This run uses the ASAP7 PDK with modified .lib files. The gates' delay, capacitance and power values were changed, so the results differ from those of the original ASAP7. The other PDK files (.lef, .gds, wire RC) are unchanged.

**src/rtl/btl_pkg.sv**
```systemverilog
// Shared types and constants for the branch-target loader and its table.
package btl_pkg;

  typedef enum logic [1:0] {
    IDLE  = 2'd0,
    CLEAR = 2'd1,
    LOAD  = 2'd2,
    DONE  = 2'd3
  } btl_state_t;

  localparam int DEF_A       = 5;
  localparam int NUM_ENTRIES = 2**DEF_A;
  localparam int HOLD_IDX    = 0;

endpackage

```
**src/rtl/btl_table.sv**
```systemverilog
// Branch-target register file: one synchronous write port, one combinational
// read port, entry HOLD_IDX hardwired to zero.
module btl_table
  import btl_pkg::*;
#(
  parameter int D = 12,
  parameter int A = DEF_A
) (
  input  logic         clk,
  input  logic         reset,
  input  logic         we,
  input  logic [A-1:0] waddr,
  input  logic [D-1:0] wdata,
  input  logic [A-1:0] raddr,
  output logic [D-1:0] rdata
);

  localparam int N = 2**A;

  logic [D-1:0] mem [N];

  always_ff @(posedge clk or posedge reset) begin
    if (reset) begin
      for (int i = 0; i < N; i++) mem[i] <= '0;
    end else if (we && waddr != A'(HOLD_IDX)) begin
      mem[waddr] <= wdata;
    end
  end

  assign rdata = (raddr == A'(HOLD_IDX)) ? '0 : mem[raddr];

endmodule

```
**src/rtl/branch_target_loader.sv**
```systemverilog
// Loads (index, target) pairs into the branch-target table and serves fetch
// lookups. Define BTL_DUP_CHECK_EN to reject repeat writes to an index.
module branch_target_loader
  import btl_pkg::*;
#(
  parameter int D = 12,
  parameter int A = DEF_A
) (
  input  logic         clk,
  input  logic         reset,
  input  logic         start,
  input  logic         ld_valid,
  output logic         ld_ready,
  input  logic [A-1:0] ld_addr,
  input  logic [D-1:0] ld_target,
  input  logic         ld_last,
  input  logic [A-1:0] rd_addr,
  output logic [D-1:0] rd_target,
  output logic         busy,
  output logic         done,
  output logic         err,
  output logic [A:0]   loaded_cnt
);

  localparam int         N       = 2**A;
  localparam logic [A:0] CNT_MAX = (A+1)'(N);

  btl_state_t   state, state_nxt;
  logic [A-1:0] clr_idx;
  logic         start_ok, hs, dup, wr_ok;
  logic         tab_we;
  logic [A-1:0] tab_waddr;
  logic [D-1:0] tab_wdata, tab_rdata;

  assign ld_ready = (state == LOAD);
  assign busy     = (state == CLEAR) || (state == LOAD);
  assign done     = (state == DONE);
  assign start_ok = start && ((state == IDLE) || (state == DONE));
  assign hs       = ld_valid && ld_ready;
  assign wr_ok    = hs && (ld_addr != A'(HOLD_IDX)) && !dup;

`ifdef BTL_DUP_CHECK_EN
  logic [N-1:0] written;

  // Bitmap is wiped alongside the table during CLEAR, one bit per cycle.
  always_ff @(posedge clk or posedge reset) begin
    if (reset) begin
      written <= '0;
    end else if (state == CLEAR) begin
      written[clr_idx] <= 1'b0;
    end else if (wr_ok) begin
      written[ld_addr] <= 1'b1;
    end
  end

  assign dup = written[ld_addr];
`else
  assign dup = 1'b0;
`endif

  always_ff @(posedge clk or posedge reset) begin
    if (reset) state <= IDLE;
    else       state <= state_nxt;
  end

  always_comb begin
    state_nxt = state;
    case (state)
      IDLE:    if (start) state_nxt = CLEAR;
      CLEAR:   if (clr_idx == '1) state_nxt = LOAD;
      LOAD:    if (hs && ld_last) state_nxt = DONE;
      DONE:    if (start) state_nxt = CLEAR;
      default: state_nxt = IDLE;
    endcase
  end

  always_ff @(posedge clk or posedge reset) begin
    if (reset) begin
      clr_idx    <= '0;
      err        <= 1'b0;
      loaded_cnt <= '0;
    end else if (start_ok) begin
      clr_idx    <= '0;
      err        <= 1'b0;
      loaded_cnt <= '0;
    end else begin
      if (state == CLEAR) clr_idx <= clr_idx + 1'b1;
      if (hs && !wr_ok) err <= 1'b1;
      if (wr_ok && loaded_cnt != CNT_MAX) loaded_cnt <= loaded_cnt + 1'b1;
    end
  end

  // CLEAR owns the write port; otherwise it carries accepted load entries.
  assign tab_we    = (state == CLEAR) || wr_ok;
  assign tab_waddr = (state == CLEAR) ? clr_idx : ld_addr;
  assign tab_wdata = (state == CLEAR) ? '0 : ld_target;

  btl_table #(.D(D), .A(A)) u_table (
    .clk   (clk),
    .reset (reset),
    .we    (tab_we),
    .waddr (tab_waddr),
    .wdata (tab_wdata),
    .raddr (rd_addr),
    .rdata (tab_rdata)
  );

  // Fetch only sees a settled table.
  assign rd_target = ((state == IDLE) || (state == DONE)) ? tab_rdata : '0;

endmodule

```
**config.mk**
```make
export PLATFORM = asap7
export DESIGN_NAME = branch_target_loader
export DESIGN_NICKNAME = d
export VERILOG_FILES = /design/src/rtl/btl_pkg.sv /design/src/rtl/btl_table.sv /design/src/rtl/branch_target_loader.sv
export SDC_FILE = /design/constraint.sdc
export NUM_CORES = 1
export LEC_CHECK = 0
export BUFFER_PORTS_ARGS = -buffer_cell BUFx4_ASAP7_75t_R
export CAP_MARGIN = 30
export CORE_ASPECT_RATIO = 1.2
export CORE_UTILIZATION = 60
export CORNER = TC
export DETAILED_ROUTE_END_ITERATION = 6
export GPL_TIMING_DRIVEN = 1
export HOLD_SLACK_MARGIN = 3.0
export PLACE_DENSITY = 0.88
export SETUP_SLACK_MARGIN = 30.0
export SYNTH_ARGS = -nofsm -noshare
export SYNTH_HDL_FRONTEND = slang
export SYNTH_SLANG_ARGS = --single-unit
export TC_NLDM_LIB_FILES = /design/modified/asap7sc7p5t_AO_RVT_TT_nldm_211120.lib /design/modified/asap7sc7p5t_INVBUF_RVT_TT_nldm_220122.lib /design/modified/asap7sc7p5t_OA_RVT_TT_nldm_211120.lib /design/modified/asap7sc7p5t_SIMPLE_RVT_TT_nldm_211120.lib /design/modified/asap7sc7p5t_SEQ_RVT_TT_nldm_220123.lib
```
**constraint.sdc**
```tcl
# times in ps, capacitances in fF
create_clock -name clk -period 1845 [get_ports clk]
set_input_delay 276.75 -clock clk [delete_from_list [all_inputs] [get_ports clk]]
set_output_delay 276.75 -clock clk [all_outputs]
set_load 0.5 [all_outputs]
```
**asap7_excerpts/config.mk**
```make
# From asap7/config.mk (excerpt)
# A value set with ?= is a default, which the design's own settings replace.
export DONT_USE_CELLS          = *x1p*_ASAP7* *xp*_ASAP7*
export DONT_USE_CELLS          += SDF* ICG*
export MIN_ROUTING_LAYER       ?= M2
export MIN_CLK_ROUTING_LAYER   ?= M4
export MAX_ROUTING_LAYER       ?= M7
```
**asap7_excerpts/tech.lef**
```lef
# From asap7/lef/asap7_tech_1x_201209.lef (excerpt)
LAYER M1
  TYPE ROUTING ;
  DIRECTION VERTICAL ;
  PITCH 0.036 ;
  WIDTH 0.018 ;
END M1
LAYER M2
  TYPE ROUTING ;
  DIRECTION HORIZONTAL ;
  WIDTH 0.018 ;
  PITCH 0.045 0.036 ;
END M2
LAYER M3
  TYPE ROUTING ;
  DIRECTION VERTICAL ;
  PITCH 0.036 ;
  WIDTH 0.018 ;
END M3
LAYER M4
  TYPE ROUTING ;
  DIRECTION HORIZONTAL ;
  PITCH 0.048 ;
  WIDTH 0.024 ;
END M4
LAYER M5
  TYPE ROUTING ;
  DIRECTION VERTICAL ;
  PITCH 0.048 ;
  WIDTH 0.024 ;
END M5
LAYER M6
  TYPE ROUTING ;
  DIRECTION HORIZONTAL ;
  PITCH 0.064 ;
  WIDTH 0.032 ;
END M6
LAYER M7
  TYPE ROUTING ;
  DIRECTION VERTICAL ;
  PITCH 0.064 ;
  WIDTH 0.032 ;
  TYPE ROUTING ;
  DIRECTION VERTICAL ;
END M7
# From asap7/lef/asap7sc7p5t_28_R_1x_220121a.lef (excerpt)
SITE asap7sc7p5t
  CLASS CORE ;
  SIZE 0.054 BY 0.270 ;
END asap7sc7p5t
```
**asap7_excerpts/setRC.tcl**
```tcl
# From asap7/setRC.tcl (excerpt)
# kohm/um and fF/um, for estimates until the routed wires are extracted.
set_layer_rc -layer M2 -resistance 4.62311E-02 -capacitance 1.84542E-01
set_layer_rc -layer M3 -resistance 3.63251E-02 -capacitance 1.53955E-01
set_layer_rc -layer M4 -resistance 2.03083E-02 -capacitance 1.89434E-01
set_layer_rc -layer M5 -resistance 1.93005E-02 -capacitance 1.71593E-01
set_layer_rc -layer M6 -resistance 1.18619E-02 -capacitance 1.76146E-01
set_layer_rc -layer M7 -resistance 1.25311E-02 -capacitance 1.47030E-01
set_wire_rc -signal -resistance 3.23151E-02 -capacitance 1.73323E-01
set_wire_rc -clock -resistance 5.13971E-02 -capacitance 1.44549E-01
```
**asap7_excerpts/modified/cells.lib**
```liberty
/* modified .lib: these are not the original PDK's values */
/* An excerpt, not the whole library; the values are the modified ones that the flow read. Cells:
   for some kinds of gate, the type with the most instances after synthesis (run 1). It also covers
   part of the worst setup path after synthesis (run 1). Some of that path's arcs have their delay
   table, with only the index points near the path's slews and loads. Of an arc's conditions, only
   those that set its delay on the path are kept. Further tables are examples, with their first few
   index points only. All files have the units and conditions of the first. Other cells, attributes
   and tables are omitted. */
/* /design/modified/asap7sc7p5t_AO_RVT_TT_nldm_211120.lib (modified) */
library (asap7sc7p5t_AO_RVT_TT_nldm_211120) {
  delay_model : table_lookup;
  capacitive_load_unit (1,ff);
  leakage_power_unit : "1pW";
  time_unit : "1ps";
  voltage_unit : "1V";
  nom_voltage : 0.7;
  lu_table_template (delay_template_7x7_x1) {
    variable_1 : input_net_transition;
    variable_2 : total_output_net_capacitance;
  }
  power_lut_template (power_template_7x7_x1) {
    variable_1 : input_transition_time;
    variable_2 : total_output_net_capacitance;
  }
  cell (AO21x1_ASAP7_75t_R) {
    area : 0.08748;
    leakage_power () {
      value : 99.4931;
    }
    pin (Y) {
      direction : output;
      function : "(A1 * A2) + (B)";
      max_capacitance : 46.08;
      timing () {
        related_pin : "A1";
        timing_sense : positive_unate;
        timing_type : combinational;
        cell_rise (delay_template_7x7_x1) {
          index_1 ("5, 10, 20");
          index_2 ("0.72, 1.44, 2.88");
          values ( \
            "15.9871, 19.1249, 24.8267", \
            "17.0494, 20.1857, 25.8823", \
            "19.0007, 22.1403, 27.8485" \
          );
        }
      }
      internal_power () {
        related_pin : "B";
        when : "(!A1 * !A2)";
        rise_power (power_template_7x7_x1) {
          index_1 ("5, 10");
          index_2 ("0.72, 1.44");
          values ( \
            "0.0879326, 0.0914596", \
            "0.0843134, 0.0876412" \
          );
        }
      }
    }
    pin (A1) {
      direction : input;
      capacitance : 0.66723;
      rise_capacitance : 0.66723;
      fall_capacitance : 0.656975;
    }
    pin (A2) {
      direction : input;
      capacitance : 0.684024;
      rise_capacitance : 0.684024;
      fall_capacitance : 0.683532;
    }
    pin (B) {
      direction : input;
      capacitance : 0.684884;
      rise_capacitance : 0.677412;
      fall_capacitance : 0.684884;
    }
  }
}
/* /design/modified/asap7sc7p5t_INVBUF_RVT_TT_nldm_220122.lib (modified) */
library (asap7sc7p5t_INVBUF_RVT_TT_nldm_211120) {
  lu_table_template (delay_template_7x7_x1) {
    variable_1 : input_net_transition;
    variable_2 : total_output_net_capacitance;
  }
  cell (BUFx2_ASAP7_75t_R) {
    area : 0.0729;
    leakage_power () {
      value : 79.1271;
    }
    pin (Y) {
      direction : output;
      function : "A";
      max_capacitance : 92.16;
      timing () {
        related_pin : "A";
        timing_sense : positive_unate;
        timing_type : combinational;
        cell_rise (delay_template_7x7_x1) {
          index_1 ("5, 10, 20, 40, 80");
          index_2 ("2.88, 5.76, 11.52, 23.04, 46.08");
          values ( \
            "16.8057, 21.764, 31.2567, 49.9978, 87.3923", \
            "18.2231, 23.2723, 32.7085, 51.4289, 88.8281", \
            "20.9223, 25.8588, 35.2927, 54.0519, 91.4513", \
            "25.4528, 30.4408, 39.9151, 58.6261, 96.0122", \
            "31.5602, 36.5843, 46.1095, 64.8647, 102.299" \
          );
        }
      }
    }
    pin (A) {
      direction : input;
      capacitance : 0.753333;
      rise_capacitance : 0.753333;
      fall_capacitance : 0.753264;
    }
  }
  cell (INVx1_ASAP7_75t_R) {
    area : 0.04374;
    leakage_power () {
      value : 59.8558;
    }
    pin (Y) {
      direction : output;
      function : "!A";
      max_capacitance : 46.08;
      timing () {
        related_pin : "A";
        timing_sense : negative_unate;
        timing_type : combinational;
        cell_rise (delay_template_7x7_x1) {
          index_1 ("5, 10");
          index_2 ("0.72, 1.44, 2.88");
          values ( \
            "5.52572, 7.873, 12.4604", \
            "6.95949, 9.29272, 13.8503" \
          );
        }
      }
    }
    pin (A) {
      direction : input;
      capacitance : 0.77491;
      rise_capacitance : 0.77491;
      fall_capacitance : 0.774559;
    }
  }
}
/* /design/modified/asap7sc7p5t_OA_RVT_TT_nldm_211120.lib (modified) */
library (asap7sc7p5t_OA_RVT_TT_nldm_211120) {
  lu_table_template (delay_template_7x7_x1) {
    variable_1 : input_net_transition;
    variable_2 : total_output_net_capacitance;
  }
  power_lut_template (power_template_7x7_x1) {
    variable_1 : input_transition_time;
    variable_2 : total_output_net_capacitance;
  }
  cell (OA211x2_ASAP7_75t_R) {
    area : 0.11664;
    pin (Y) {
      direction : output;
      function : "(A1 * B * C) + (A2 * B * C)";
      max_capacitance : 92.16;
      timing () {
        related_pin : "B";
        timing_sense : positive_unate;
        timing_type : combinational;
        when : "(A1 * A2 * C)";
        cell_fall (delay_template_7x7_x1) {
          index_1 ("5, 10");
          index_2 ("1.44, 2.88");
          values ( \
            "18.2468, 20.3315", \
            "19.1544, 21.2566" \
          );
        }
      }
    }
    pin (A1) {
      direction : input;
      capacitance : 0.590591;
      rise_capacitance : 0.584579;
      fall_capacitance : 0.590591;
    }
    pin (A2) {
      direction : input;
      capacitance : 0.625459;
      rise_capacitance : 0.625148;
      fall_capacitance : 0.625459;
    }
    pin (B) {
      direction : input;
      capacitance : 0.476513;
      rise_capacitance : 0.476513;
      fall_capacitance : 0.468934;
    }
    pin (C) {
      direction : input;
      capacitance : 0.489389;
      rise_capacitance : 0.489389;
      fall_capacitance : 0.478986;
    }
  }
  cell (OA21x2_ASAP7_75t_R) {
    area : 0.10206;
    leakage_power () {
      value : 179.6;
    }
    pin (Y) {
      direction : output;
      function : "(A1 * B) + (A2 * B)";
      max_capacitance : 92.16;
      internal_power () {
        related_pin : "B";
        when : "(!A1 * A2)";
        rise_power (power_template_7x7_x1) {
          index_1 ("5, 10, 20");
          index_2 ("1.44, 2.88, 5.76");
          values ( \
            "0.147604, 0.154736, 0.161973", \
            "0.144457, 0.151375, 0.158796", \
            "0.140901, 0.144103, 0.152164" \
          );
        }
      }
    }
    pin (A1) {
      direction : input;
      capacitance : 0.671168;
      rise_capacitance : 0.662045;
      fall_capacitance : 0.671168;
    }
    pin (A2) {
      direction : input;
      capacitance : 0.707718;
      rise_capacitance : 0.706548;
      fall_capacitance : 0.707718;
    }
    pin (B) {
      direction : input;
      capacitance : 0.692911;
      rise_capacitance : 0.692911;
      fall_capacitance : 0.683784;
    }
  }
}
/* /design/modified/asap7sc7p5t_SIMPLE_RVT_TT_nldm_211120.lib (modified) */
library (asap7sc7p5t_SIMPLE_RVT_TT_nldm_211120) {
  lu_table_template (delay_template_7x7_x1) {
    variable_1 : input_net_transition;
    variable_2 : total_output_net_capacitance;
  }
  cell (AND3x1_ASAP7_75t_R) {
    area : 0.08748;
    pin (Y) {
      direction : output;
      function : "(A * B * C)";
      max_capacitance : 46.08;
      timing () {
        related_pin : "B";
        timing_sense : positive_unate;
        timing_type : combinational;
        cell_fall (delay_template_7x7_x1) {
          index_1 ("10, 20");
          index_2 ("0.72, 1.44");
          values ( \
            "12.4337, 14.4661", \
            "15.0163, 17.0533" \
          );
        }
      }
    }
    pin (A) {
      direction : input;
      capacitance : 0.731296;
      rise_capacitance : 0.730486;
      fall_capacitance : 0.731296;
    }
    pin (B) {
      direction : input;
      capacitance : 0.685739;
      rise_capacitance : 0.685739;
      fall_capacitance : 0.670965;
    }
    pin (C) {
      direction : input;
      capacitance : 0.68484;
      rise_capacitance : 0.68484;
      fall_capacitance : 0.668703;
    }
  }
  cell (AND4x2_ASAP7_75t_R) {
    area : 0.11664;
    leakage_power () {
      value : 132.908;
    }
    pin (Y) {
      direction : output;
      function : "(A * B * C * D)";
      max_capacitance : 92.16;
    }
    pin (A) {
      direction : input;
      capacitance : 0.736686;
      rise_capacitance : 0.735486;
      fall_capacitance : 0.736686;
    }
    pin (B) {
      direction : input;
      capacitance : 0.683432;
      rise_capacitance : 0.683432;
      fall_capacitance : 0.669875;
    }
    pin (C) {
      direction : input;
      capacitance : 0.680367;
      rise_capacitance : 0.680367;
      fall_capacitance : 0.665178;
    }
    pin (D) {
      direction : input;
      capacitance : 0.701612;
      rise_capacitance : 0.701612;
      fall_capacitance : 0.685879;
    }
  }
  cell (NAND2x1_ASAP7_75t_R) {
    area : 0.08748;
    leakage_power () {
      value : 66.6019;
    }
    pin (Y) {
      direction : output;
      function : "(!A) + (!B)";
      max_capacitance : 46.08;
      timing () {
        related_pin : "B";
        timing_sense : negative_unate;
        timing_type : combinational;
        cell_fall (delay_template_7x7_x1) {
          index_1 ("20, 40, 80");
          index_2 ("0.72, 1.44, 2.88");
          values ( \
            "6.23164, 7.99637, 10.8249", \
            "7.87126, 10.3085, 14.1319", \
            "9.74847, 13.0466, 18.3124" \
          );
        }
      }
    }
    pin (A) {
      direction : input;
      capacitance : 1.00999;
      rise_capacitance : 1.00999;
      fall_capacitance : 0.97305;
    }
    pin (B) {
      direction : input;
      capacitance : 1.01014;
      rise_capacitance : 1.00862;
      fall_capacitance : 1.01014;
    }
  }
  cell (NOR2x1_ASAP7_75t_R) {
    area : 0.08748;
    leakage_power () {
      value : 81.2422;
    }
    pin (Y) {
      direction : output;
      function : "(!A * !B)";
      max_capacitance : 46.08;
      timing () {
        related_pin : "A";
        timing_sense : negative_unate;
        timing_type : combinational;
        cell_rise (delay_template_7x7_x1) {
          index_1 ("5, 10, 20");
          index_2 ("0.72, 1.44");
          values ( \
            "8.83134, 11.501", \
            "10.2621, 12.9529", \
            "12.5337, 15.5278" \
          );
        }
      }
    }
    pin (A) {
      direction : input;
      capacitance : 1.27173;
      rise_capacitance : 1.22395;
      fall_capacitance : 1.27173;
    }
    pin (B) {
      direction : input;
      capacitance : 1.29182;
      rise_capacitance : 1.29182;
      fall_capacitance : 1.28868;
    }
  }
  cell (OR3x1_ASAP7_75t_R) {
    area : 0.08748;
    leakage_power () {
      value : 106.689;
    }
    pin (Y) {
      direction : output;
      function : "(A) + (B) + (C)";
      max_capacitance : 46.08;
    }
    pin (A) {
      direction : input;
      capacitance : 0.609254;
      rise_capacitance : 0.609254;
      fall_capacitance : 0.607094;
    }
    pin (B) {
      direction : input;
      capacitance : 0.569654;
      rise_capacitance : 0.557995;
      fall_capacitance : 0.569654;
    }
    pin (C) {
      direction : input;
      capacitance : 0.569948;
      rise_capacitance : 0.557202;
      fall_capacitance : 0.569948;
    }
  }
  cell (OR4x1_ASAP7_75t_R) {
    area : 0.10206;
    pin (Y) {
      direction : output;
      function : "(A) + (B) + (C) + (D)";
      max_capacitance : 46.08;
      timing () {
        related_pin : "B";
        timing_sense : positive_unate;
        timing_type : combinational;
        cell_fall (delay_template_7x7_x1) {
          index_1 ("5, 10");
          index_2 ("0.72, 1.44");
          values ( \
            "32.2777, 36.1019", \
            "33.2339, 37.068" \
          );
        }
      }
    }
    pin (A) {
      direction : input;
      capacitance : 0.61406;
      rise_capacitance : 0.61406;
      fall_capacitance : 0.610273;
    }
    pin (B) {
      direction : input;
      capacitance : 0.568411;
      rise_capacitance : 0.557306;
      fall_capacitance : 0.568411;
    }
    pin (C) {
      direction : input;
      capacitance : 0.56421;
      rise_capacitance : 0.55314;
      fall_capacitance : 0.56421;
    }
    pin (D) {
      direction : input;
      capacitance : 0.584249;
      rise_capacitance : 0.571436;
      fall_capacitance : 0.584249;
    }
  }
  cell (TIEHIx1_ASAP7_75t_R) {
    area : 0.04374;
    leakage_power () {
      value : 0.648856;
    }
    pin (H) {
      direction : output;
      function : "1";
    }
  }
  cell (XNOR2x2_ASAP7_75t_R) {
    area : 0.16038;
    leakage_power () {
      value : 224.71;
    }
    pin (Y) {
      direction : output;
      function : "(A * B) + (!A * !B)";
      max_capacitance : 92.16;
      timing () {
        related_pin : "A";
        timing_sense : positive_unate;
        timing_type : combinational;
        when : "B";
        cell_rise (delay_template_7x7_x1) {
          index_1 ("5, 10, 20");
          index_2 ("1.44, 2.88");
          values ( \
            "11.3955, 13.3186", \
            "11.9963, 13.9192", \
            "13.1662, 15.0827" \
          );
        }
      }
    }
    pin (A) {
      direction : input;
      capacitance : 1.3909;
      rise_capacitance : 1.3848;
      fall_capacitance : 1.3909;
    }
    pin (B) {
      direction : input;
      capacitance : 1.3447;
      rise_capacitance : 1.3447;
      fall_capacitance : 1.19515;
    }
  }
}
/* /design/modified/asap7sc7p5t_SEQ_RVT_TT_nldm_220123.lib (modified) */
library (asap7sc7p5t_SEQ_RVT_TT_nldm_220123) {
  lu_table_template (delay_template_7x7) {
    variable_1 : input_net_transition;
    variable_2 : total_output_net_capacitance;
  }
  power_lut_template (passive_power_template_7x1) {
    variable_1 : input_transition_time;
  }
  cell (DFFASRHQNx1_ASAP7_75t_R) {
    area : 0.37908;
    leakage_power () {
      value : 170.247;
    }
    pin (QN) {
      direction : output;
      function : "IQN";
      max_capacitance : 46.08;
      timing () {
        related_pin : "CLK";
        timing_sense : non_unate;
        timing_type : rising_edge;
        cell_rise (delay_template_7x7) {
          index_1 ("5, 10, 20");
          index_2 ("0.72, 1.44");
          values ( \
            "30.7716, 33.8836", \
            "31.8064, 34.9174", \
            "33.8197, 36.941" \
          );
        }
      }
    }
    pin (CLK) {
      direction : input;
      capacitance : 0.527705;
      rise_capacitance : 0.527705;
      fall_capacitance : 0.525649;
      internal_power () {
        when : "(!D * !RESETN * !SETN * !QN)";
        rise_power (passive_power_template_7x1) {
          index_1 ("5, 10");
          values ( \
            "0.245653, 0.242979" \
          );
        }
      }
    }
    pin (D) {
      direction : input;
      capacitance : 0.640314;
      rise_capacitance : 0.640314;
      fall_capacitance : 0.636981;
    }
    pin (RESETN) {
      direction : input;
      capacitance : 0.843361;
      rise_capacitance : 0.843361;
      fall_capacitance : 0.840549;
    }
    pin (SETN) {
      direction : input;
      capacitance : 1.23057;
      rise_capacitance : 1.22805;
      fall_capacitance : 1.23057;
    }
    ff (IQN,IQNN) {
      clear : "!SETN";
      clocked_on : "CLK";
      next_state : "!D";
      preset : "!RESETN";
    }
  }
}
```
(results with the modified .lib)
Word level (Yosys, flattened, before mapping)
Cells that the tools add are included.
W data, S select, Z words.
{"block": "totals", "out_inout_bits": 22, "n_memories": 0, "latchBits": 0, "word_cells": 92, "ramBits": 0, "inputBits": 27, "rom_bits": 0, "register_bits": 398}
{"block": "classes", "n_addsub": 2, "div": 0, "n_mux": 20, "n_lt_le_gt_ge": 3, "shift": 0, "reduce_logical": 21, "n_mul": 0, "bitwise_logic": 2, "n_eq_ne": 8}
{"op": "$bwmux W384", "n": 1}
{"op": "$mux W12", "n": 6}
{"op": "$bmux W12 S5", "n": 1}
{"op": "$demux W12 S5", "n": 1}
{"op": "$mux W5", "n": 3}
{"op": "$ge A6 B6 Y1 const B", "n": 2}
{"op": "$mux W6", "n": 2}
{"op": "$not A5 Y6", "n": 2}
{"op": "$reduce_bool A5 Y1", "n": 2}
{"op": "$logic_and A1 B1 Y1", "n": 8}
{"op": "$add A6 B1 Y6 const B", "n": 1}
{"op": "$lt A6 B1 Y1 const B", "n": 1}
{"op": "$mux W2", "n": 3}
{"op": "$ne A2 B1 Y1 const B", "n": 3}
{"op": "$ne A6 B6 Y1 const B", "n": 1}
{"op": "$pmux W2 S3", "n": 1}
{"op": "$reduce_bool A2 Y1", "n": 3}
{"op": "$add A5 B1 Y5 const B", "n": 1}
{"op": "$eq A5 B5 Y1 const B", "n": 1}
{"op": "$logic_not A5 Y1", "n": 1}
{"op": "$eq A2 B2 Y1 const B", "n": 2}
{"op": "$logic_or A1 B1 Y1", "n": 3}
{"op": "$reduce_and A3 Y1", "n": 1}
{"op": "$eq A2 B1 Y1 const B", "n": 1}
{"op": "other kinds (4)", "n": 5}

Depth between registers and ports, before layout
Gate-level depths: netlist (run 1).
{"block": "logic_depth", "word_depth": 8, "depth_mapped": 9, "depth_no_buf": 5}

Hierarchy
Synthesis (run 1) repeated with hierarchy kept, for this count alone.
{"block": "hier_totals", "cells_unflattened": 2131, "hier_area_um2": 303.731}
{"mod": "btl_table", "area_each_um2": 288.480, "instances": 1, "seq_area_each_um2": 141.018, "cells_per_inst": 2005}
{"mod": "branch_target_loader", "area_each_um2": 15.251, "instances": 1, "seq_area_each_um2": 5.307, "cells_per_inst": 126}

Worst setup path after synthesis (run 1)
OpenSTA, ideal clock, no wires.
{"block": "synth_timing", "path_type": "input -> output", "from": "input rd_addr[1]", "to": "output rd_target[6]", "path_buffers": 3, "path_slack_ps": 1113.0, "cell_stages": 8, "arrival_ps": 455.3, "required_time_ps": 1568.2, "path_cell_list": "BUFx2 -> BUFx2 -> BUFx2 -> NAND2x1 -> OA211x2 -> OA21x2 -> OR4x1 -> AND3x1"}
{"block": "synth_via", "elab_chain_cells": 6, "word_cells_on_any_way": 7, "cone_classes": "mux (5); bitwise (1); reduce/logical (1)"}
{"item": "from (decl)", "line_no": "branch_target_loader.sv:17", "source": "input logic [A-1:0] rd_addr,"}
{"item": "$not A5 Y6 (implied by the code)", "line_no": "btl_table.sv:30", "source": "assign rdata = (raddr == A'(HOLD_IDX)) ? '0 : mem[raddr];"}
{"item": "$bmux W12 S5", "line_no": "btl_table.sv:30"}
{"item": "$mux W12 (implied by the code) (2 in a row)", "line_no": "btl_table.sv:30"}
{"item": "$mux W12 *", "line_no": "btl_table.sv:30"}
{"item": "$mux W12 *", "line_no": "branch_target_loader.sv:109", "source": "assign rd_target = ((state == IDLE) || (state == DONE)) ? tab_rdata : '0;"}
{"item": "to (decl)", "line_no": "branch_target_loader.sv:18", "source": "output logic [D-1:0] rd_target,"}
Every way passes the cells marked *; elsewhere a longest branch is shown, timed or not. The select of a mux whose other input is x is not followed.

Final worst setup path (run 1)
{"block": "layout_timing", "from": "input rd_addr[1]", "to": "output rd_target[3]"}
The elaborated chain is that of the path after synthesis.

Cells and area after synthesis (run 1), for the excerpt's cell types
{"lib_cell": "DFFASRHQNx1", "n": 386, "total_area_um2": 146.325}
{"lib_cell": "INVx1", "n": 218, "total_area_um2": 9.535}
{"lib_cell": "AO21x1", "n": 189, "total_area_um2": 16.534}
{"lib_cell": "BUFx2", "n": 184, "total_area_um2": 13.414}
{"lib_cell": "OA21x2", "n": 155, "total_area_um2": 15.819}
{"lib_cell": "NAND2x1", "n": 148, "total_area_um2": 12.947}
{"lib_cell": "OA211x2", "n": 141, "total_area_um2": 16.446}
{"lib_cell": "NOR2x1", "n": 107, "total_area_um2": 9.360}
{"lib_cell": "AND4x2", "n": 101, "total_area_um2": 11.781}
{"lib_cell": "OR3x1", "n": 99, "total_area_um2": 8.661}
{"lib_cell": "OR4x1", "n": 65, "total_area_um2": 6.634}
{"lib_cell": "AND3x1", "n": 36, "total_area_um2": 3.149}
{"lib_cell": "XNOR2x2", "n": 5, "total_area_um2": 0.802}
{"lib_cell": "TIEHIx1", "n": 1, "total_area_um2": 0.044}
{"lib_cell": "other types (23)", "n": 422, "total_area_um2": 51.059}
{"lib_cell": "total", "n": 2257, "total_area_um2": 322.510}

Cell delays on the worst setup path before layout (run 1)
OpenSTA, ideal clock, no wires.
{"block": "synth_path_start", "path_type": "input -> output", "port_arrival_ps": 276.8}
{"lib_cell": "BUFx2", "pins": "A -> Y", "edge_in_out": "rise -> rise", "input_transition_ps": 0.0, "output_load_fF": 7.53, "cell_delay_ps": 23.2}
{"lib_cell": "BUFx2", "pins": "A -> Y", "edge_in_out": "rise -> rise", "input_transition_ps": 30.0, "output_load_fF": 12.38, "cell_delay_ps": 39.0}
{"lib_cell": "BUFx2", "pins": "A -> Y", "edge_in_out": "rise -> rise", "input_transition_ps": 47.3, "output_load_fF": 8.55, "cell_delay_ps": 36.2}
{"lib_cell": "NAND2x1", "pins": "B -> Y", "edge_in_out": "rise -> fall", "input_transition_ps": 34.0, "output_load_fF": 0.47, "cell_delay_ps": 6.6}
{"lib_cell": "OA211x2", "pins": "B -> Y", "edge_in_out": "fall -> fall", "input_transition_ps": 7.5, "output_load_fF": 0.67, "cell_delay_ps": 17.6}
{"lib_cell": "OA21x2", "pins": "A1 -> Y", "edge_in_out": "fall -> fall", "input_transition_ps": 6.7, "output_load_fF": 0.57, "cell_delay_ps": 11.5}
{"lib_cell": "OR4x1", "pins": "B -> Y", "edge_in_out": "fall -> fall", "input_transition_ps": 4.4, "output_load_fF": 0.67, "cell_delay_ps": 31.9}
{"lib_cell": "AND3x1", "pins": "B -> Y", "edge_in_out": "fall -> fall", "input_transition_ps": 12.9, "output_load_fF": 0.50, "cell_delay_ps": 12.6}
{"block": "synth_path_end", "arrival_ps": 455.3, "required_time_ps": 1568.2, "path_slack_ps": 1113.0}

(results with the modified .lib)
==> results.md, run 1 <==
* Outcome: complete, but fails checks
* Failing checks: max-slew violations
* Dominant synthesized flop cell: DFFASRHQNx1
* Clock Skew at approximately 8.3 ps
* P_leak at 187 nW
* Final Slew Violations at 26
* Final routed DRC violation total at 0
* Setup CP Type: input pin to output pin
* Max_cap viols at 0
* Hold Vio Cnt, Final at 0
* Hold_ws at between 30 and 40 ps
* Synth async-reset ratio at between 90% and 100%
* Slew @ Worst Pin at 331 ps
* Core Box Area at ~530 um2
* M2 WL at ~2.1 mm
* Die width at 23.2 um
* Pin count of the biggest net entering global routing at roughly 190
* WL final at around 8.0 mm
* Row cnt at a little over 90
* Die height at between 20 and 30 um
* Post-route minimum period at between 900 and 1000 ps
* Dpl hpwl at slightly above 5 mm
* Place WS at 934 ps
* Post_cts resized at 0
* CTS tree: done
* DRT iter0 DRCs at about 1000
* Vias in the first global route at just over 20000
* Post-CTS Setup Inserts at 0
* I/O pins at between 40 and 50
* Ant diodes at 0
* Maximum clock path buffer count at 3
* CTS buffer count at 17
* Yosys reg bits at about 390
* Sequential Area at around 150 um2
* Tcrit/Tclk final at between 50% and 60%
* Clock sink total at between 300 and 400
* Hold_buf cts at 0
* Fill cell count at 2491
* Hold Crit Class: flop to flop
* TNS Setup at 0 ps
* Worst EP arrival at 692 ps
* Post-synth cell types at 37
* Routed length on M4 at around 1.5 mm
* Vias at around 24000
* F_max at 1030 MHz
* Slew headroom at -3.31%
* Worst path slowest cell: BUFx10
* Part of the Yosys area used for sequential elements at around 45%
* Mapped Cells at 2257
* CP peak stage delay at around 83 ps
* Vias per cell at slightly below 9
* Root Buffer: BUFx8
* Share of layout cells above drive strength 1 at between 20% and 30%
* Placed inst area at 333 um2
* Worst-path cell chain: BUFx10 -> BUFx10 -> NOR2x1 -> AO21x1 -> AO221x1 -> OR4x1 -> AND3x1 -> BUFx4
* Most frequent CP cell: BUFx10
* Worst-path maximum fanout at 190
* Critical Path RT at ~1600 ps
* GRT Total Usage at approximately 15%
* Setup WS post-layout at 876 ps
* Critical path startpoint category: input pin
* Post-Synthesis Cell Area at between 300 and 400 um2
* First-pass GRT wire length at between 10 and 15 mm
* RSZ-0062 raised after global routing: false
* Routability cong. at about 0.64
* Total gr overflow at 0
* Commonest cells after routing, fill and taps aside: DFFASRHQNx1 (386), TIEHIx1 (386), INVx1 (216), AO21x1 (189), OA21x2 (155)
* DR pass1 iterations at 6
* Post-route ant nets at 0
* Synth warnings at 1
* PortBufs at 48
* Final Instance Area at approximately 340 um2
* Worst skew pair latency at around 80 ps
* Area of the multi-input gates at 147 um2
* Synthesis-to-finish area growth at 5.23%
* Power per Cell Area at 3420 mW/mm2
* M3 routed WL at 4.18 mm
* Initial core utilization at between 60 and 70%
* Syn Area/Cell at between 0.1 and 0.15 um2
* Clk pin slew, worst setup/hold paths at ~27 ps
* Drt wl/cell at between 2 and 3 um
* H-tree depth at 1
* Total Nets Final at between 2000 and 3000
* Die area at between 600 and 700 um2
* Endpoints failing setup at 0
* CP Capture Type: output pin
* Tot Pwr at approximately 1.2 mW
* Worst VDD drop at around 2.1 mV
-- routing by layer --
metal,track usage (%),vias to the layer above,part of all wire (%)
M3,31.8,2612,52
M6,0.00988,4,0
M7,0.296,-,0.24
M5,2.58,4,2.6
M1,-,7977,-
M4,4.13,184,18
M2,33.6,13000,27
-- per-stage QoR --
step	cells	util [%]
after floorplan	2642	-
after global placement	2658	62.6
after detailed placement	2660	62.8
after CTS	2686	63.9
after global routing	2687	64.0
final	2687	64.0
-- path summary, 6_finish.rpt --
| check | from | endpoint | slack (ps) | depth (start not counted) |
|---|---|---|---|---|
| setup / recovery | rd_addr[1] | rd_target[3] | 876 | 8 |
| hold / removal | u_table.mem[84] | u_table.mem[84] | 33 | 1 |
| setup reg to reg | state[1] | u_table.mem[246] | 1366 | 7 |
| hold reg to reg | u_table.mem[84] | u_table.mem[84] | 33 | 1 |
| max in group asynchronous | reset | u_table.mem[229] | 1346 | 5 |
| min in group asynchronous | reset | u_table.mem[260] | 223 | 2 |
-- synth_stat cells (all sizes together), types with 4 or more instances --
cell type,number,area share [%]
AND2,30,0.81
OR2,4,0.11
NAND2,148,4.0
OA211,141,5.1
AO22,4,0.18
AO21,189,5.1
DFFASRHQN,386,45
INV,220,3.0
BUF,230,5.9
AOI21,118,4.3
OAI21,107,3.9
NAND3,12,0.92
OR3,99,2.7
OA21,155,4.9
OR4,65,2.1
AO221,28,1.3
AND4,156,5.4
XNOR2,5,0.25
NOR2,107,2.9
OA31,4,0.27
AND3,36,0.98
-- flip-flops by register name, indices dropped and copies added, names as in the netlist --
signal	cells
state	2
err	1
clr_idx	5
u_table.mem	372
loaded_cnt	6
-- cells by family (layout without fill, tap and decap cells) --
kind of cell	Yosys count	in the layout	synth area share (%)
xor+xnor	5	5	0.249
buf+inv	450	309	8.90
simple gates	658	658	19.9
flops	386	386	45.4
compound gates	757	757	25.6
other cells	1	386	0.0136
-- report_power, final --
part           switching [mW]  internal (mW)
sequential             0.0997          0.358
clock                  0.0930         0.0802
combinational           0.357          0.174
total                   0.550          0.612
-- worst max-delay path, delay by kind of cell --
kind / cells / cell delay, ps
buffers and inverters: 3 / 142
AND/OR/NAND/NOR: 3 / 82
AO/OA/AOI/OAI: 2 / 56
-- area by class of cell --
cell class	count	area share (%)
clock buffer	21	1.70
clock inverter	5	0.116
inverter	220	2.86
multi-input combinational	1420	43.4
sequential	386	43.1
tap	186	1.60
tie	386	4.97
timing repair buffer	63	2.20
No activity file was read; power rests on OpenSTA's default activity.
==> run 2, diff against run 1 <==
Settings changed: CORE_UTILIZATION 60 to 57.
Clock period 1845 ps to 890 ps, I/O delays scaled along.
(results with the modified .lib)
==> run 2 against run 1 <==
Compared with the run above:
- critical path type unchanged
- flip-flop and latch count unchanged
- register-to-register slack lost 930 ps
- clock power is 110% higher
- wire length rose by 3.3%
- sequential share of layout area shrank 0.072 points
- cell count increased by 0.30%
- worst hold slack got worse by 0.10 ps
- the flow still finishes with violations (max-slew violations)
- clock skew increased by 4.8 ps
- first-iteration DRC count down 5.3%
- combinational power rose by 110%
- critical endpoint is now rd_target[5]
==> results.md, run 2 (synthesized netlist as in run 1, its figures left out) <==
* Outcome: complete, but fails checks
* Failing checks: max-slew violations
* Max reg flops at 372
* Routed length on M4 at 1.53 mm
* Vias in the first global route at a little over 20000
* Synthesis-to-finish area growth at 5.41%
* F_max at approximately 1400 MHz
* Worst-path cell chain: BUFx10 -> BUFx10 -> NOR2x1 -> AO21x1 -> AO221x1 -> OR4x1 -> AND3x1 -> BUFx4
* Pin count of the biggest net entering global routing at 160
* Clk network pwr share at around 15%
* Total Nets Final at roughly 2500
* M2 WL at ~2.1 mm
* Die height at roughly 28 um
* Routability cong. at around 0.65
* Critical path startpoint category: input pin
* H-tree depth at 1
* I/O pins at 49
* CP peak stage delay at 60 ps
* GRT Total Usage at 14.5%
* M3 routed WL at around 4.2 mm
* Dpl hpwl at roughly 5.4 mm
* WL final at 8.27 mm
* Tot Pwr at roughly 2.4 mW
* Worst VDD drop at approximately 5.4 mV
* RSZ-0062 raised after global routing: false
* TNS Setup at 0 ps
* Post_cts resized at 0
* Critical Path RT at between 700 and 800 ps
* Hold path cells at 1
* Top Registers: u_table.mem x372, loaded_cnt x6, clr_idx x5
* Slew @ Worst Pin at 400 ps
* Drt wl/cell at roughly 3.1 um
* DRT iter0 DRCs at 955
* Final Slew Violations at between 100 and 150
* Vias per cell at between 8 and 9
* Max_cap viols at 0
* Power per Cell Area at between 7000 and 8000 mW/mm2
* Slew headroom at -25.1%
* First-pass GRT wire length at between 10 and 15 mm
* Hold Crit Class: flop to flop
* Worst skew pair latency at approximately 80 ps
* Hold Vio Cnt, Final at 0
* Vias at ~24000
* Clock Skew at 13.0 ps
* Ant diodes at 0
* Setup CP Type: input pin to output pin
* Total gr overflow at 0
* Cell Int Power at ~1.3 mW
* PortBufs at 48
* Final core occ at 60.6%
* CTS tree: done
* Worst path slowest cell: BUFx10
* Core Box Area at between 500 and 600 um2
* Hold_buf cts at 0
* Clock sink total at just under 400
* Clk pin slew, worst setup/hold paths at between 20 and 25 ps
* Share of layout cells above drive strength 1 at 22.0%
* Die area at around 670 um2
* CP Capture Type: output pin
* Sequential Area at between 100 and 150 um2
* Endpoints failing setup at 0
* Most frequent CP cell: BUFx10
* Post-route ant nets at 0
* Post-route minimum period at 717 ps
* Fill cell count at 2568
* Tcrit/Tclk final at roughly four fifths
* Initial core utilization at approximately 57%
* Register-to-Register Path Depth at 6
* Post-CTS Setup Inserts at 0
* DR pass1 iterations at 6
* Root Buffer: BUFx8
* Worst-path maximum fanout at roughly 140
* P_leak at between 150 and 200 nW
* Area of the multi-input gates at roughly 150 um2
* Reg power frac at roughly two fifths
* Final routed DRC violation total at 0
* Row cnt at 96
* Worst EP arrival at ~580 ps
* Switching Fraction at ~48%
* P_sw at 1.16 mW
* Logic pwr share at between 40% and 50%
* Maximum clock path buffer count at 3
* Die width at between 20 and 25 um
* CTS buffer count at 17
* Commonest cells after routing, fill and taps aside: DFFASRHQNx1 (386), TIEHIx1 (386), INVx1 (216), AO21x1 (189), OA21x2 (155)
* Largest Register: u_table.mem
run 2: per-layer routing:
metal / vias up / track usage [%] / share of wire (%)
M1: 7980 / - / -
M2: 13000 / 30.8 / 25
M3: 2633 / 31.2 / 51
M4: 291 / 5.10 / 19
M5: 28 / 3.82 / 4.6
M6: 0 / 0.178 / 0.35
M7: - / 0 / 0
run 2: worst max-delay path: cells and delay by family:
family | cells | cell delay, ps
buffers and inverters | 3 | 102
AO/OA/AOI/OAI | 2 | 67
AND/OR/NAND/NOR | 3 | 97
run 2: per-stage QoR:
stage	hold WS (ps)	instances	instance area, um2	setup WS (ps)
floorplan	32.5	2642	339	262
global placement	33.1	2662	332	283
detailed placement	33.3	2664	333	272
CTS	32.9	2694	340	272
global route	33.1	2695	340	215
finish	32.6	2695	340	173
run 2: worst paths after layout:
kind	startpoint	end	slack [ps]
setup reg to reg	state[1]	u_table.mem[115]	435
hold reg to reg	u_table.mem[187]	u_table.mem[187]	33
max in group asynchronous	reset	u_table.mem[371]	522
min in group asynchronous	reset	u_table.mem[33]	70
hold / removal	u_table.mem[187]	u_table.mem[187]	33
setup / recovery	rd_addr[1]	rd_target[5]	173
run 2: area by class of cell:
| class | count | share of cell area, % |
|---|---|---|
| Clock inverter | 10 | 0.395 |
| Multi-Input combinational cell | 1420 | 43.4 |
| Sequential cell | 386 | 43.0 |
| Clock buffer | 20 | 1.60 |
| Inverter | 220 | 2.87 |
| Tie cell | 386 | 4.97 |
| Timing Repair Buffer | 61 | 2.11 |
| Tap cell | 192 | 1.65 |
run 2: power groups by stage:
stage / clock (mW) / sequential, mW / combinational, mW
finish: 0.365 / 0.945 / 1.10
global route: 0.374 / 0.956 / 1.13
CTS: 0.361 / 0.944 / 1.07
detailed placement: 0 / 0.956 / 1.07
global placement: 0 / 0.948 / 1.05
floorplan: 0 / 0.932 / 1.03
==> run 3, diff against run 2 <==
Settings changed: CORE_UTILIZATION 57 to 60.
Clock period 890 ps to 730 ps, I/O delays scaled along.
(results with the modified .lib)
==> run 3 against run 2 <==
Compared with the run above:
- the flow still finishes with violations (max-slew violations)
- flip-flop and latch count did not move
- via count rose by 0.94%
- design area rose by 0.22%
- clock power rose by 21%
- combinational power rose by 24%
- first-iteration DRC count rose by 3.8%
- critical path type unchanged
- highest routed layer is now M7
==> results.md, run 3 (synthesized netlist as in run 1, its figures left out) <==
* Share of layout cells above drive strength 1 at about 22%
* DRT iter0 DRCs at roughly 990
* Clock Skew at 9.82 ps
* Register-to-Register Path Depth at 6
* Final Slew Violations at 65
* Clock sink total at slightly below 400
* Total Nets Final at approximately 2500
* WL final at 8.27 mm
* Placed Cells at 2666
* Synthesis-to-finish area growth at 5.64%
* Logic pwr share at a little under half
* Tcrit/Tclk final at roughly 74%
* Post_cts resized at 0
* Hold_buf cts at 0
* Routability cong. at about 0.65
* Worst VDD drop at 5.37 mV
* Total gr overflow at 0
* Maximum clock path buffer count at 3
* Reg-to-Reg Start: state[1]
* CTS buffer count at 17
* Post-CTS Setup Inserts at 0
* Drt wl/cell at 3.07 um
* Power per Cell Area at a little under 9000 mW/mm2
* Switching Fraction at a little under half
* Largest Register: u_table.mem
* Clk network pwr share at between 10% and 20%
* Slew headroom at -9.77%
* Worst EP arrival at between 400 and 500 ps
* Critical path startpoint category: input pin
* Worst-path maximum fanout at 78
* Final core occ at 64.3%
* Post-route ant nets at 0
* Top Registers: u_table.mem x372, loaded_cnt x6, clr_idx x5
* Vias at 24200
* Hold path cells at 1
* Reg2reg end: u_table.mem[243]
* Fill cell count at roughly 2500
* First-pass GRT wire length at approximately 12 mm
* Pin count of the biggest net entering global routing at roughly 160
* GRT Total Usage at about 15%
* Max reg flops at 372
* Worst Hold Endpoint: u_table.mem[87]
* Row cnt at 93
* Die area at 635 um2
* Setup CP Type: input pin to output pin
* Hold Vio Cnt, Final at 0
* Hold Crit Start: u_table.mem[87]
* I/O pins at 49
* Hold Crit Class: flop to flop
* P_leak at 188 nW
* Hold_ws at about 33 ps
* P_sw at around 1.4 mW
* Die width at between 20 and 25 um
* CP Capture Type: output pin
* Finished Layout Cells at approximately 2700
* Post-route minimum period at 538 ps
* F_max at approximately 1900 MHz
* Dpl hpwl at ~5.5 mm
* H-tree depth at 1
* Clk pin slew, worst setup/hold paths at 16 ps
* Core Box Area at roughly 530 um2
* Final routed DRC violation total at 0
* Die height at ~27 um
* Worst setup slack for register-to-register paths at 261 ps
* Slew @ Worst Pin at about 350 ps
* Reg power frac at 39.0%
* Initial core utilization at between 60 and 70%
* Tot Pwr at 2.96 mW
* Outcome: complete, but fails checks
* Worst skew pair latency at approximately 80 ps
* RSZ-0062 raised after global routing: false
* Critical Path RT at slightly above 600 ps
* Ant diodes at 0
* Commonest cells after routing, fill and taps aside: DFFASRHQNx1 (386), TIEHIx1 (386), INVx1 (216), AO21x1 (189), OA21x2 (155)
* TNS Setup at 0 ps
* Failing checks: max-slew violations
* Vias per cell at around 9.0
* Root Buffer: BUFx8
* Vias in the first global route at slightly above 20000
* Cell Int Power at ~1.5 mW
* Max_cap viols at 0
* CTS tree: done
* DR pass1 iterations at 4
* Endpoints failing setup at 0
* PortBufs at 48
-- run 3: worst max-delay path, stage by stage --
cell	delay (ps)
BUFx4	39
INVx2	77
BUFx3	55
OA211x2	26
OR3x1	27
AO221x1	30
AND3x1	17
BUFx4	21
-- run 3: through the flow --
| step | worst slack [ps] | area, um2 |
|---|---|---|
| global route | 193 | 341 |
| detailed placement | 190 | 334 |
| floorplan | 126 | 339 |
| CTS | 190 | 340 |
| finish | 192 | 341 |
| global placement | 192 | 333 |
-- run 3: worst max-delay path by stage --
| stage | startpoint | slack (ps) | endpoint |
|---|---|---|---|
| floorplan | reset | 126 | clr_idx[0] |
| global placement | rd_addr[0] | 192 | rd_target[8] |
| detailed placement | rd_addr[0] | 190 | rd_target[0] |
| CTS | rd_addr[0] | 190 | rd_target[8] |
| global route | rd_addr[0] | 193 | rd_target[0] |
| finish | rd_addr[0] | 192 | rd_target[0] |
-- run 3: power groups by stage --
stage | combinational, mW | sequential, mW | clock, mW
finish | 1.36 | 1.15 | 0.442
global route | 1.39 | 1.17 | 0.454
CTS | 1.33 | 1.15 | 0.439
detailed placement | 1.33 | 1.17 | 0
global placement | 1.29 | 1.16 | 0
floorplan | 1.25 | 1.14 | 0
-- run 3: metal layers --
layer | part of all wire (%) | wire length, um | vias to the layer above | track usage [%]
M1 | - | - | 7992 | -
M2 | 26 | 2150 | 13200 | 33.5
M3 | 52 | 4330 | 2667 | 32.7
M4 | 17 | 1400 | 266 | 3.88
M5 | 4.3 | 357 | 19 | 4.15
M6 | 0.24 | 20 | 7 | 0.0593
M7 | 0.15 | 12 | - | 0.209
-- run 3: layout make-up --
type / instances / area [um2] / area share (%)
Tie cell: 386 / 16.9 / 4.96
Inverter: 220 / 9.77 / 2.87
Clock inverter: 7 / 0.846 / 0.248
Tap cell: 186 / 5.42 / 1.59
Timing Repair Buffer: 69 / 8.33 / 2.44
Multi-Input combinational cell: 1420 / 147 / 43.3
Sequential cell: 386 / 146 / 42.9
Clock buffer: 22 / 5.69 / 1.67
